File: src/rtl/ahb_pkg.sv
// Shared AHB-Lite encodings, writer FSM states and the buffered PCM word layout.
// Latency: none (definitions only).
// Backpressure: not applicable.
package ahb_pkg;

    localparam logic [1:0] HTRANS_IDLE     = 2'b00;
    localparam logic [1:0] HTRANS_NONSEQ   = 2'b10;
    localparam logic [2:0] HSIZE_WORD      = 3'b010;
    localparam logic [2:0] HBURST_SINGLE   = 3'b000;
    localparam logic [3:0] HPROT_DATA_PRIV = 4'b0011;

    // Writer FSM: one data word per ADDR/DATA pair, plus a trailing STOP write.
    typedef enum logic [2:0] {
        IDLE,
        ADDR,
        DATA,
        STOP_ADDR_PH,
        STOP_DATA_PH
    } wr_state_t;

    // One buffered word: stereo sample plus end-of-stream marker (33 bits).
    typedef struct packed {
        logic        last;
        logic [31:0] data;
    } pcm_word_t;

    // Left channel goes in the upper half-word.
    function automatic logic [31:0] pack_sample(input logic [15:0] left, input logic [15:0] right);
        return {left, right};
    endfunction

endpackage

File: src/rtl/pcm_word_fifo.sv
// Small synchronous FIFO holding packed PCM words for the AHB writer.
// Latency: a pushed word is visible at the head after one clock edge.
// Backpressure: push ignored when full, pop ignored when empty; full/empty exported.
module pcm_word_fifo #(
    parameter int DEPTH = 4,
    parameter int WIDTH = 33
) (
    input  logic             HCLK,
    input  logic             HRESET,
    input  logic             push_i,
    input  logic [WIDTH-1:0] wdata_i,
    input  logic             pop_i,
    output logic [WIDTH-1:0] rdata_o,
    output logic             full_o,
    output logic             empty_o
);

    localparam int AW = (DEPTH > 1) ? $clog2(DEPTH) : 1;
    localparam logic [AW:0] FULL_CNT = DEPTH[AW:0];

    logic [WIDTH-1:0] mem_q [DEPTH];
    logic [AW-1:0]    wr_ptr_q, rd_ptr_q;
    logic [AW:0]      count_q;
    logic             push_ok, pop_ok;

    assign full_o  = (count_q == FULL_CNT);
    assign empty_o = (count_q == '0);
    assign push_ok = push_i && !full_o;
    assign pop_ok  = pop_i && !empty_o;
    assign rdata_o = mem_q[rd_ptr_q];

    // Storage array; contents are don't-care after reset since count gates reads.
    always_ff @(posedge HCLK) begin
        if (push_ok) begin
            mem_q[wr_ptr_q] <= wdata_i;
        end
    end

    // Pointers wrap naturally (power-of-two depth); simultaneous push+pop keeps count.
    always_ff @(posedge HCLK or posedge HRESET) begin
        if (HRESET) begin
            wr_ptr_q <= '0;
            rd_ptr_q <= '0;
            count_q  <= '0;
        end else begin
            if (push_ok) wr_ptr_q <= wr_ptr_q + 1'b1;
            if (pop_ok)  rd_ptr_q <= rd_ptr_q + 1'b1;
            case ({push_ok, pop_ok})
                2'b10:   count_q <= count_q + 1'b1;
                2'b01:   count_q <= count_q - 1'b1;
                default: count_q <= count_q;
            endcase
        end
    end

endmodule

File: src/rtl/pcm_ahb_writer.sv
// Streams stereo PCM samples into single AHB word writes, then one STOP write at end of stream.
// Latency: sample accepted at edge k shows HTRANS=NONSEQ after edge k+1; 3 cycles per word at zero wait.
// Backpressure: s_ready drops when the word FIFO is full or a final sample awaits its STOP write.
module pcm_ahb_writer
    import ahb_pkg::*;
#(
    parameter logic [31:0] DATA_ADDR  = 32'h4000_0014,
    parameter logic [31:0] STOP_ADDR  = 32'h4000_0004,
    parameter int          FIFO_DEPTH = 4
) (
    input  logic        HCLK,
    input  logic        HRESET,
    input  logic        s_valid,
    output logic        s_ready,
    input  logic [15:0] s_left,
    input  logic [15:0] s_right,
    input  logic        s_last,
    output logic [31:0] HADDR,
    output logic [1:0]  HTRANS,
    output logic        HWRITE,
    output logic [2:0]  HSIZE,
    output logic [2:0]  HBURST,
    output logic [3:0]  HPROT,
    output logic [31:0] HWDATA,
    input  logic        HREADY,
    input  logic        HRESP,
    output logic        busy,
    output logic        err
);

    wr_state_t   state_q, state_d;
    logic [31:0] haddr_q, haddr_d;
    logic [1:0]  htrans_q, htrans_d;
    logic [31:0] hwdata_q, hwdata_d;
    pcm_word_t   word_q, word_d;
    logic        last_seen_q, last_seen_d;
    logic        err_q, err_d;

    logic        push, pop;
    logic        fifo_full, fifo_empty;
    pcm_word_t   fifo_wdata, fifo_rdata;

    // No new samples once the final one is in, until its STOP write has finished.
    assign s_ready    = !HRESET && !fifo_full && !last_seen_q;
    assign push       = s_valid && s_ready;
    assign fifo_wdata = {s_last, pack_sample(s_left, s_right)};

    pcm_word_fifo #(
        .DEPTH (FIFO_DEPTH),
        .WIDTH ($bits(pcm_word_t))
    ) u_fifo (
        .HCLK    (HCLK),
        .HRESET  (HRESET),
        .push_i  (push),
        .wdata_i (fifo_wdata),
        .pop_i   (pop),
        .rdata_o (fifo_rdata),
        .full_o  (fifo_full),
        .empty_o (fifo_empty)
    );

    // Next-state and registered-output logic for the single-outstanding-transfer master.
    always_comb begin
        state_d     = state_q;
        haddr_d     = haddr_q;
        htrans_d    = htrans_q;
        hwdata_d    = hwdata_q;
        word_d      = word_q;
        err_d       = err_q;
        last_seen_d = last_seen_q;
        pop         = 1'b0;

        if (push && s_last) begin
            last_seen_d = 1'b1;
        end

        case (state_q)
            IDLE: begin
                if (!fifo_empty) begin
                    pop      = 1'b1;
                    word_d   = fifo_rdata;
                    haddr_d  = DATA_ADDR;
                    htrans_d = HTRANS_NONSEQ;
                    state_d  = ADDR;
                end
            end
            ADDR: begin
                if (HREADY) begin
                    htrans_d = HTRANS_IDLE;
                    hwdata_d = word_q.data;
                    state_d  = DATA;
                end
            end
            DATA: begin
                if (HREADY) begin
                    if (HRESP) err_d = 1'b1;
                    if (word_q.last) begin
                        haddr_d  = STOP_ADDR;
                        htrans_d = HTRANS_NONSEQ;
                        state_d  = STOP_ADDR_PH;
                    end else begin
                        state_d  = IDLE;
                    end
                end
            end
            STOP_ADDR_PH: begin
                if (HREADY) begin
                    htrans_d = HTRANS_IDLE;
                    hwdata_d = 32'h0;
                    state_d  = STOP_DATA_PH;
                end
            end
            STOP_DATA_PH: begin
                if (HREADY) begin
                    if (HRESP) err_d = 1'b1;
                    last_seen_d = 1'b0;
                    state_d     = IDLE;
                end
            end
            default: state_d = IDLE;
        endcase
    end

    // State and bus-output registers; reset drops any in-flight transfer without a STOP.
    always_ff @(posedge HCLK or posedge HRESET) begin
        if (HRESET) begin
            state_q     <= IDLE;
            haddr_q     <= '0;
            htrans_q    <= HTRANS_IDLE;
            hwdata_q    <= '0;
            word_q      <= '0;
            last_seen_q <= 1'b0;
            err_q       <= 1'b0;
        end else begin
            state_q     <= state_d;
            haddr_q     <= haddr_d;
            htrans_q    <= htrans_d;
            hwdata_q    <= hwdata_d;
            word_q      <= word_d;
            last_seen_q <= last_seen_d;
            err_q       <= err_d;
        end
    end

    assign HADDR  = haddr_q;
    assign HTRANS = htrans_q;
    assign HWDATA = hwdata_q;
    assign HWRITE = 1'b1;
    assign HSIZE  = HSIZE_WORD;
    assign HBURST = HBURST_SINGLE;
    assign HPROT  = HPROT_DATA_PRIV;
    assign err    = err_q;
    assign busy   = (state_q != IDLE) || !fifo_empty;

endmodule

File: config.mk
export PLATFORM = ihp-sg13g2
export DESIGN_NAME = pcm_ahb_writer
export DESIGN_NICKNAME = d
export VERILOG_FILES = /design/src/rtl/ahb_pkg.sv /design/src/rtl/pcm_word_fifo.sv /design/src/rtl/pcm_ahb_writer.sv
export SDC_FILE = /design/constraint.sdc
export NUM_CORES = 1
export LEC_CHECK = 0
export BUFFER_PORTS_ARGS = -buffer_cell sg13g2_buf_2
export CAP_MARGIN = 5
export CORE_AREA = 18 18 213 216
export CTS_CLUSTER_DIAMETER = 150
export DETAILED_ROUTE_END_ITERATION = 7
export DIE_AREA = 0 0 231 234
export PLACE_DENSITY = 0.78
export SYNTH_ARGS = -nofsm -noshare
export SYNTH_HDL_FRONTEND = slang
export SYNTH_SLANG_ARGS = --single-unit
File: constraint.sdc
create_clock -name HCLK -period 3.85 [get_ports HCLK]
set_clock_uncertainty 0.1 [all_clocks]
set_input_delay 0.9625 -clock HCLK [delete_from_list [all_inputs] [get_ports HCLK]]
set_output_delay 0.9625 -clock HCLK [all_outputs]
set_load 0.03 [all_outputs]
### Word level (Yosys, flattened, before mapping)

Memory sizes are Yosys's and may differ from the RTL's. A register that Yosys moved wholly into a read port is not among the register bits.
Cells that the tools add are included.

* equal/unequal tests: 14
* muxes and demuxes: 27
* reductions and logical operators: 26
* bitwise gates (word level): 1
* add/sub/neg operators: 4

Operators by type and width (number)
* two-way mux 32 bit: 5
* one-hot mux 32 bit (2 select lines): 2
* two-way mux 3 bit: 5
* one-hot mux 3 bit (5 select lines): 1
* != test 2 bit, second input constant: 6
* two-way mux 2 bit: 5
* AND reduction 5 bit: 2
* two-way mux 1 bit: 7
* == test 3 x 2 -> 1 bit, second input constant: 2
* == test 3 bit, second input constant: 2
* logical AND 1 bit: 6
* logical NOT 3 bit: 2
* one-hot mux 2 bit (3 select lines): 1
* one-hot mux 3 bit (2 select lines): 1
* AND reduction 3 bit: 2
* nonzero test 2 bit: 3
* nonzero test 3 bit: 2
* adder 2 x 1 -> 2 bit, second input constant: 2
* logical NOT 1 bit: 4
* AND reduction 4 bit: 1
* OR reduction 2 bit: 2
* adder 3 x 1 -> 3 bit, second input constant: 1
* == test 3 x 1 -> 1 bit, second input constant: 1
* subtractor 3 x 1 -> 3 bit, second input constant: 1
* 6 further kinds: 6

* RAM bits: 132
* memories kept: 1
* flip-flop bits (word level): 78

Memories
* u_fifo.mem_q: words 4, width 33, read ports 1, clocked after Yosys merged registers in 1, wr ports 1, line pcm_word_fifo.sv:21 `logic [WIDTH-1:0] mem_q [DEPTH];`

### Depth between registers and ports, before layout

Gate-level depths: netlist of run 1.

* depth after elaboration: 9
* mapped depth: 8
* gate-level depth less buffers: 4

### Cells and area by module

A second synthesis of run 1 with hierarchy kept.

* cell total of the unflattened synthesis: 676
* area total of the unflattened synthesis: 17534.3 µm²

Modules (own cells, without submodules)
* pcm_word_fifo: cells each 373, area each 11626.7 µm², times used 1
* pcm_ahb_writer: cells each 303, area each 5907.6 µm², times used 1

### Least setup slack after synthesis of run 1

No wires, ideal clock.

* path kind: input-to-output
* start: input port HRESET
* end: output port s_ready
* slack: 1.601 ns
* arrival time: 1.186 ns
* path buffers: 0
* stages on the path: 2
* data required time: 2.788 ns
* path through: nor2_2 -> and2_1

* longest elaborated chain between the ends: 3

RTL lines
* start, declared: line pcm_ahb_writer.sv:12 `input logic HRESET,`
* logical NOT 1 bit (no line)
* logical AND 1 bit (2 in series): line pcm_ahb_writer.sv:44 `assign s_ready = !HRESET && !fifo_full && !last_seen_q;`
* end, declared: line pcm_ahb_writer.sv:14 `output logic s_ready,`

No other way between the ends.

### Final worst setup path of run 1

Ends and elaborated chain as after synthesis.

==> reports/results.ini, run 1 <==
[cells_and_area]
multi_input_area_um2=5630
diodes=0
drive_above_1_share=0.128
fill_cells=1996
seq_area_um2=10400
fin_cells=922
syn2layout_area_growth_pct=15.0
nets=960

[placed_design]
dp_hpwl_mm=20.7
dp_cells=888
globalplace.congestion=0.532
io_buffers=76

[drt]
first_iter_violations=179
antenna_left=0
postRouteWirelength_mm=27.0
wl_per_cell_um=29.3
dr.pass1.iters=4
drc=0
vias_per_cell=5.67
vias=5230

[timing]
fmax_mhz=422
setup_viol=0
finalMaxSlewViolations=0
fin_crit_sh=0.615
holdWs_ns=0.181
tightestPinTransition_ns=0.475
relSlewSlack=0.810
timing.final.crit_period_ns=2.37
rsz0062_at_grt=false
setup_tns_ns=0
report.final.hold_viol_count=0
drv_fanout=0

[setup_path]
crit_family=buffers and inverters
cp.buffers_inverters=2
cp-end-kind=output pin
crit_fanout=3
path_cells=buf_2 -> nor2_2 -> and2_1 -> buf_2
worstSetupStartpointType=input pin
crit_slowest_cell=buf_2
r2r_slack_ns=2.02
crit_top_cell=buf_2
crit_required_ns=2.79
crit_arrival_ns=1.31
cpPeakStageDelay_ns=0.11
setup.worst_path.class=in2out

[global_routing]
antenna_found_initial=0
overflow=0
grt_max_degree=9
grt_pass1_wl_mm=42.0
grt_pass1_vias=5910
track_usage=0.0659

[logic_synthesis]
synthTopCellsByArea=dfrbpq_1, mux2_1, mux4_1
postSynthCellCount=665
yosysMostFrequentCell=dfrbpq_1
syn_area_per_cell_um2=26.0
ys.flop_type=dfrbpq_1
yosysWarnings=1
synth_cell_types=31
yosysSeqAreaShare=0.602
synth_commonest_cells=dfrbpq_1, mux2_1, nand2_1
netlist.area_leader.share=0.602
synth_top_area_cell=dfrbpq_1
synth_seq_cells=212
synth_area_um2=17300

[pwr]
pwr-share-comb=0.220
intPower_mw=6.25
pwr-share-clk=0.223
swShare=0.209
ir_worst_vdd_mv=5.79
power_density_nw_per_um2=398
leakage_nw=1280
pwr-share-seq=0.557
switchingPower_mw=1.65

[cts]
ctsResizeCount=0
cts.path.max_buffers=3
root_buffer=buf_8
cts_hold_buf=0
clock_latency_ns=0.30
cts_max_level=2
cts_sinks=212
postCtsSetupRepairBufs=0
path_clk_slew_ns=0.03
cts_tree=done
numCtsBuffers=32

[floorplan]
io_pins=118
dieArea_um2=54100
die_h_um=234
core-area_um2=38200
tapCellCount=0
start_util=0.452
die_x_um=231
fp-row-count=52

[hold_path]
min_path_type=reg2reg

[run_status]
run_status=finished clean

[run]
drv_cap=0

==> logic make-up (layout without fill, tap and decap cells) <==
family                 count (synthesis)  in the layout  synth area share
AND/OR/NAND/NOR                      109            109            0.0508
AO/OA/AOI/OAI                         45             45            0.0241
flip-flops                           212            212             0.602
other                                  2            173          0.000841
multiplexers                         198            198             0.246
XOR/XNOR                               6              6           0.00505
buffers and inverters                 93            179            0.0713
==> tightest hold or removal path: cells and delay by family, from the launching register on <==
kind / cells / cell delay (ns)
flops: 1 / 0.17
simple gates: 1 / 0.04
compound gates: 1 / 0.04
==> metal layers <==
layer,wire (um),GRT usage
Metal2,14100,0.157
Metal4,276,0.000813
Metal5,2,0
Metal3,12600,0.111
==> power by group through the flow <==
stage / combinational (mW) / sequential, mW / clock [mW]
floorplan: 1.39 / 4.43 / 0
global placement: 1.71 / 4.42 / 0
detailed placement: 1.74 / 4.44 / 0
CTS: 1.76 / 4.42 / 1.78
global route: 1.89 / 4.47 / 1.85
finish: 1.74 / 4.40 / 1.76
==> layout by cell type, fill, tap and decap left out, drive strengths merged <==
cell,netlist,layout
nand2b,2,2
xor2,2,2
dfrbpq,212,212
o21ai,39,39
a22oi,2,2
nor2b,4,4
nor2,12,12
inv,6,7
a21o,1,1
mux4,33,33
and4,1,1
tiehi,1,136
nand3,4,4
or3,2,2
mux2,165,165
xnor2,4,4
and2,3,3
nor3,3,3
nand4,4,4
nand2,73,73
buf,87,172
a21oi,3,3
tielo,1,37
or2,1,1
==> path summary, 6_finish.rpt <==
| check | start | end | depth (start not counted) |
|---|---|---|---|
| max | HRESET | s_ready | 4 |
| min | HWDATA[20] | HWDATA[20] | 2 |
| max reg2reg | state_q[1] | word_q[5] | 7 |
| min reg2reg | HWDATA[20] | HWDATA[20] | 2 |
| max in group asynchronous | HRESET | word_q[14] | 5 |
| min in group asynchronous | HRESET | err | 2 |
==> area by class of cell <==
| cell class | count | area share |
|---|---|---|
| clock buffers | 33 | 0.0699 |
| tie cells | 173 | 0.0632 |
| flip-flops and latches | 212 | 0.523 |
| multi-input cells | 358 | 0.284 |
| inverters | 6 | 0.00164 |
| clock inverters | 1 | 0.000548 |
| repair buffers | 139 | 0.0580 |
==> per-stage QoR <==
stage / utilization / instance area, um2 / setup slack, ns / power [mW]
after floorplan: - / 18500 / 1.19 / 5.81
after global placement: 0.483 / 18500 / 1.26 / 6.14
after detailed placement: 0.483 / 18500 / 1.23 / 6.18
after CTS: 0.520 / 19900 / 1.48 / 7.95
after global routing: 0.520 / 19900 / 1.41 / 8.21
final: 0.520 / 19900 / 1.48 / 7.90
==> flip-flops by register name (all words and copies together) (netlist names) <==
signal	flops
state_q	3
err	1
HTRANS	1
u_fifo.count_q	3
u_fifo.wr_ptr_q	2
HWDATA	32
word_q	33
last_seen_q	1
u_fifo.rd_ptr_q	2
u_fifo.mem_q	132
HADDR	2
(Power assumes the default switching activity.)
==> run 2: changes to the inputs <==
==> constraint.sdc (replaced) <==
create_clock -name HCLK -period 2.4 [get_ports HCLK]
set_clock_uncertainty 0.1 [all_clocks]
set_input_delay 0.6 -clock HCLK [delete_from_list [all_inputs] [get_ports HCLK]]
set_output_delay 0.6 -clock HCLK [all_outputs]
set_load 0.03 [all_outputs]
==> reports/results.ini, run 2 (same netlist as run 1, synthesis figures left out) <==
[run_status]
run_status=finished clean  ; unchanged

[cts]
postCtsSetupRepairBufs=0  ; unchanged
cts_max_level=2  ; unchanged
root_buffer=buf_8  ; unchanged
cts_hold_buf=0  ; unchanged
ctsResizeCount=0  ; unchanged
path_clk_slew_ns=0.03  ; about the same
cts.path.max_buffers=3  ; unchanged
numCtsBuffers=32  ; unchanged
clock_latency_ns=0.30  ; about the same
cts_sinks=212  ; unchanged
cts_tree=done  ; unchanged

[floorplan]
dieArea_um2=54100  ; unchanged
core-area_um2=38200  ; unchanged
fp-row-count=52  ; unchanged
tapCellCount=0  ; unchanged
io_pins=118  ; unchanged
start_util=0.452  ; unchanged
die_h_um=234  ; unchanged
die_x_um=231  ; unchanged

[setup_path]
crit_fanout=8  ; was 3
crit_required_ns=1.70  ; was 2.79 ns
worstSetupPathDepth=4  ; unchanged
r2r_end=u_fifo.mem_q[3][23]  ; was word_q[5]
worstSetupStartpointType=register  ; was input pin
crit_arrival_ns=1.05  ; was 1.31 ns
crit_family=simple AND/OR/NAND/NOR gates  ; was buffers and inverters
reg2reg_depth=5  ; was 7
path_cells=buf_1 -> nor3_1 -> nand2_1 -> buf_2  ; was buf_2 -> nor2_2 -> and2_1 -> buf_2
cp.buffers_inverters=2  ; unchanged
setup.worst_path.class=reg2out  ; was in2out
regToRegStartpoint=last_seen_q  ; was state_q[1]
crit_slowest_cell=nor3_1  ; was buf_2
cp-end-kind=output pin  ; unchanged
r2r_slack_ns=0.92  ; was 2.02 ns
cpPeakStageDelay_ns=0.23  ; was 0.11 ns

[cells_and_area]
syn2layout_area_growth_pct=15.3  ; was 15.0%
nets=966  ; was 960
final_core_utilization=0.521  ; was 0.520
diodes=0  ; unchanged
largest_register_ffs=132  ; unchanged
regMostFlops=u_fifo.mem_q  ; unchanged
fin_cells=928  ; was 922
design_area_um2=19900  ; about the same
final_common_cell=dfrbpq_1  ; unchanged
final_cell_mix=dfrbpq_1, mux2_1, tiehi  ; unchanged
fill_cells=1977  ; was 1996
drive_above_1_share=0.130  ; was 0.128

[timing]
rsz0062_at_grt=false  ; unchanged
setup_viol=0  ; unchanged
setup_ws_ns=0.645  ; was 1.48 ns
finalMaxSlewViolations=0  ; unchanged
fin_crit_sh=0.731
timing.final.crit_period_ns=1.75
holdWs_ns=0.178  ; was 0.181 ns
report.final.hold_viol_count=0  ; unchanged
tightestPinTransition_ns=0.412  ; was 0.475 ns
relSlewSlack=0.836  ; was 0.810
fmax_mhz=570
drv_fanout=0  ; unchanged
setup_tns_ns=0  ; unchanged

[placed_design]
globalplace.congestion=0.535  ; was 0.532
dp_hpwl_mm=20.3  ; was 20.7 mm
io_buffers=76  ; unchanged
post_dp_cell_area_um2=18500  ; about the same
dp_cells=894  ; was 888
dp_worst_setup_slack_ns=0.401  ; was 1.23 ns

[drt]
vias_per_cell=5.57  ; was 5.67
antenna_left=0  ; unchanged
vias=5168  ; was 5230
drt-metal2-wl_mm=13.8  ; was 14.1 mm
postRouteWirelength_mm=26.4  ; was 27.0 mm
wl_per_cell_um=28.5  ; was 29.3 um
first_iter_violations=160  ; was 179
drc=0  ; unchanged
metal3_wirelength_mm=12.5  ; was 12.6 mm
wl_metal4_um=104  ; was 276 um
top_layer_used=Metal4  ; was Metal5
dr.pass1.iters=4  ; unchanged

[hold_path]
hold_path_startpoint=HWDATA[15]  ; was HWDATA[20]
holdPathStages=2  ; unchanged
min_to=HWDATA[15]  ; was HWDATA[20]
min_path_type=reg2reg  ; unchanged

[global_routing]
antenna_found_initial=0  ; unchanged
grt_pass1_wl_mm=40.9  ; was 42.0 mm
grt_pass1_vias=5731  ; was 5910
grt_max_degree=9  ; unchanged
overflow=0  ; unchanged
track_usage=0.0649  ; was 0.0659

[pwr]
leakage_nw=1280  ; about the same
power_mw=12.7  ; was 7.90 mW
ir_worst_vdd_mv=7.01  ; was 5.79 mV
power_density_nw_per_um2=636  ; was 398 nW/um2

[run]
drv_cap=0  ; unchanged

[run 2: area by class of cell]
type / instances / area [um2] / area share
Timing Repair Buffer: 145 / 1200 / 0.0603
Multi-Input combinational cell: 358 / 5630 / 0.283
Clock inverter: 1 / 10.9 / 0.000547
Inverter: 6 / 32.7 / 0.00164
Tie cell: 173 / 1260 / 0.0631
Clock buffer: 33 / 1390 / 0.0697
Sequential cell: 212 / 10400 / 0.522
[run 2: report_power, final]
part / switching [mW] / total (mW) / internal (mW)
logic: 1.19 / 2.79 / 1.60
registers: 0.465 / 7.05 / 6.59
clock network: 0.976 / 2.82 / 1.84
[run 2: layer usage]
| layer | track usage | up-vias |
|---|---|---|
| Metal1 | - | 2864 |
| Metal2 | 0.153 | 2285 |
| Metal3 | 0.111 | 19 |
| Metal4 | 0 | 0 |
| Metal5 | 0 | - |
[run 2: worst register-to-register path, stage delays in order, from the launching register on]
cell,delay [ns]
dfrbpq_1,0.18
nor2_2,0.07
and2_1,0.20
and4_1,0.35
buf_1,0.24
mux2_1,0.22
[run 2: how the worst max path moves through the flow]
stage / endpoint / start
2_1_floorplan: HADDR[2] / HRESET
3_3_place_gp: u_fifo.mem_q[3][19] / HRESET
3_5_place_dp: u_fifo.mem_q[3][23] / HRESET
4_1_cts: busy / state_q[0]
5_1_grt: busy / state_q[0]
6_report: busy / state_q[0]
==> run 3: changes to the inputs <==
--- a/config.mk
+++ b/config.mk
@@ -5,12 +5,13 @@
 export SDC_FILE = /design/constraint.sdc
 export NUM_CORES = 1
 export LEC_CHECK = 0
+export ABC_AREA = 1
 export BUFFER_PORTS_ARGS = -buffer_cell sg13g2_buf_2
 export CAP_MARGIN = 5
-export CORE_AREA = 18 18 213 216
+export CORE_AREA = 18 18 214 217
 export CTS_CLUSTER_DIAMETER = 150
 export DETAILED_ROUTE_END_ITERATION = 7
-export DIE_AREA = 0 0 231 234
+export DIE_AREA = 0 0 232 235
 export PLACE_DENSITY = 0.78
 export SYNTH_ARGS = -nofsm -noshare
 export SYNTH_HDL_FRONTEND = slang
==> constraint.sdc (replaced) <==
create_clock -name HCLK -period 1.7 [get_ports HCLK]
set_clock_uncertainty 0.1 [all_clocks]
set_input_delay 0.425 -clock HCLK [delete_from_list [all_inputs] [get_ports HCLK]]
set_output_delay 0.425 -clock HCLK [all_outputs]
set_load 0.03 [all_outputs]
==> reports/results.ini, run 3 <==
[logic_synthesis]
synth_top_area_cell=dfrbpq_1  ; unchanged
synth_cell_types=27  ; was 31
ys.flop_type=dfrbpq_1  ; unchanged
yosysWarnings=1  ; unchanged
synth_compound_area_frac=0.177  ; was 0.0241
synthTopCellsByArea=dfrbpq_1, o21ai_1, nand2_1  ; was dfrbpq_1, mux2_1, mux4_1
synthMuxAreaShare=0.00104  ; was 0.246
yosysMostFrequentCell=o21ai_1  ; was dfrbpq_1
yosysSeqAreaShare=0.596  ; was 0.602
postSynthCellCount=1060  ; was 665
yosys.area_share.xor_xnor=0.00500  ; was 0.00505
synth_seq_cells=212  ; unchanged
netlist.area_leader.share=0.596  ; was 0.602
synth_commonest_cells=o21ai_1, dfrbpq_1, nand2_1  ; was dfrbpq_1, mux2_1, nand2_1
synth-simple-area-share=0.119  ; was 0.0508
synth_area_um2=17400  ; was 17300 um2
syn_area_per_cell_um2=16.4  ; was 26.0 um2
synth_comb_area_leader=compound AO/OA/AOI/OAI gates  ; was multiplexers

[timing]
finalMaxSlewViolations=0  ; unchanged
relSlewSlack=0.907  ; was 0.836
setup_viol=0  ; unchanged
setup_tns_ns=0  ; unchanged
report.final.hold_viol_count=0  ; unchanged
drv_fanout=0  ; unchanged
timing.final.crit_period_ns=1.48
fmax_mhz=676
tightestPinTransition_ns=0.234  ; was 0.412 ns
fin_crit_sh=0.870
rsz0062_at_grt=false  ; unchanged

[cts]
root_buffer=buf_8  ; unchanged
ctsResizeCount=0  ; unchanged
cts_hold_buf=0  ; unchanged
postCtsSetupRepairBufs=0  ; unchanged
cts.path.max_buffers=3  ; unchanged
clock_latency_ns=0.30  ; about the same
cts_sinks=212  ; unchanged
path_clk_slew_ns=0.03  ; about the same
cts_tree=done  ; unchanged
numCtsBuffers=32  ; unchanged
cts_max_level=2  ; unchanged

[drt]
wl_per_cell_um=21.7  ; was 28.5 um
wl_metal4_um=488  ; was 104 um
vias_per_cell=5.30  ; was 5.57
dr.pass1.iters=4  ; unchanged
first_iter_violations=302  ; was 160
metal3_wirelength_mm=13.9  ; was 12.5 mm
antenna_left=0  ; unchanged
vias=7162  ; was 5168
postRouteWirelength_mm=29.3  ; was 26.4 mm
drt-metal2-wl_mm=15.0  ; was 13.8 mm
drc=0  ; unchanged

[hold_path]
hold_path_startpoint=HTRANS[1]  ; was HWDATA[15]
min_path_type=reg2reg  ; unchanged

[floorplan]
core-area_um2=38400  ; was 38200 um2
fp-row-count=52  ; unchanged
start_util=0.453  ; was 0.452
tapCellCount=0  ; unchanged
die_h_um=235  ; was 234 um
die_x_um=232  ; was 231 um
io_pins=118  ; unchanged
dieArea_um2=54500  ; was 54100 um2

[run_status]
run_status=finished clean  ; unchanged

[cells_and_area]
regMostFlops=u_fifo.mem_q  ; unchanged
syn2layout_area_growth_pct=18.0  ; was 15.3%
diodes=0  ; unchanged
final_common_cell=o21ai_1  ; was dfrbpq_1
largest_register_ffs=132  ; unchanged
nets=1390  ; was 966
drive_above_1_share=0.101  ; was 0.130
final_cell_mix=o21ai_1, dfrbpq_1, nand2_1  ; was dfrbpq_1, mux2_1, tiehi

[run]
drv_cap=0  ; unchanged

[global_routing]
grt_pass1_vias=7396  ; was 5731
grt_max_degree=9  ; unchanged
antenna_found_initial=0  ; unchanged
track_usage=0.0711  ; was 0.0649
overflow=0  ; unchanged
grt_pass1_wl_mm=46.8  ; was 40.9 mm

[setup_path]
setup.worst_path.class=reg2out  ; unchanged
cp-startpoint=u_fifo.count_q[0]  ; was state_q[0]
crit_arrival_ns=0.95  ; was 1.05 ns
regToRegStartpoint=u_fifo.rd_ptr_q[0]  ; was last_seen_q
cp-end-kind=output pin  ; unchanged
crit_fanout=4  ; was 8
crit_required_ns=1.17  ; was 1.70 ns
worstSetupStartpointType=register  ; unchanged

[pwr]
ir_worst_vdd_mv=57.2  ; was 7.01 mV
power_density_nw_per_um2=928  ; was 636 nW/um2
pwr-share-comb=0.240  ; was 0.220
intPower_mw=14.0  ; was 10.0 mW
leakage_nw=1230  ; was 1280 nW
pwr-share-clk=0.209  ; was 0.223
switchingPower_mw=5.06  ; was 2.63 mW
swShare=0.265  ; was 0.208
pwr-share-seq=0.551  ; was 0.557
power_mw=19.1  ; was 12.7 mW

[placed_design]
globalplace.congestion=0.523  ; was 0.535
io_buffers=76  ; unchanged
dp_hpwl_mm=22.7  ; was 20.3 mm

==> run 3: cell types whose count changed after synthesis, sizes merged, moves of 3 or more <==
cell,previous run,this run
nand4,4,0
buf,87,110
mux2,165,1
nand2b,2,6
mux4,33,0
inv,6,114
o21ai,39,300
nand2,73,214
and2,3,0
nor2,12,41
a21oi,3,38
==> run 3: worst paths after layout <==
path / end / slack [ns] / depth (start not counted)
max: busy / 0.22 / 5
min: HTRANS[1] / 0.18 / 2
max reg2reg: word_q[24] / 0.30 / 7
min reg2reg: HTRANS[1] / 0.18 / 2
max in group asynchronous: HWDATA[14] / 0.77 / 4
min in group asynchronous: HTRANS[1] / 0.30 / 2
==> run 3: cell type report <==
| type | instances | area [um2] |
|---|---|---|
| clock buffer | 33 | 1390 |
| clock inverter | 1 | 10.9 |
| fill | 2119 | 17900 |
| inverter | 114 | 628 |
| multi-input combinational | 622 | 5270 |
| sequential | 212 | 10400 |
| tie | 173 | 1260 |
| timing repair buffer | 197 | 1610 |
==> run 3: metal layers <==
| metal | vias up | global-route usage | part of all wire |
|---|---|---|---|
| Metal5 | - | 0 | 0.00048 |
| Metal4 | 2 | 0 | 0.017 |
| Metal3 | 85 | 0.121 | 0.47 |
| Metal2 | 3115 | 0.169 | 0.51 |
| Metal1 | 3960 | - | - |
==> run 3: power groups by stage <==
stage	Clock, mW	Combinational [mW]	Sequential (mW)
detailed placement	0	4.58	10.6
finish	3.99	4.58	10.5
floorplan	0	3.12	10.7
CTS	4.03	4.62	10.5
global placement	0	4.43	10.5
global route	4.21	5.26	10.7
==> run 3: stage by stage <==
stage	util	instance area [um2]	setup slack, ns	hold WS (ns)	std cells
after global placement	0.499	19100	0.146	0.170	1318
after floorplan	-	18700	0.271	0.160	1231
final	0.535	20500	0.221	0.177	1352
after global routing	0.535	20500	0.0989	0.196	1352
after detailed placement	0.499	19100	0.0917	0.172	1318
after CTS	0.535	20500	0.200	0.180	1352
==> run 3: cell families after synthesis <==
family / Yosys count
xor gates and xnor gates: 6
other: 2
buffers and inverters: 224
AOI/OAI and AO/OA: 340
muxes: 1
DFF: 212
and+or+nand+nor: 275
==> run 3: worst max-delay path: stages (launching register included) <==
cell and delay, ns:
dfrbpq_1 0.20, nor2_2 0.11, nand2_1 0.11, inv_1 0.06
nand2_1 0.06, buf_2 0.12
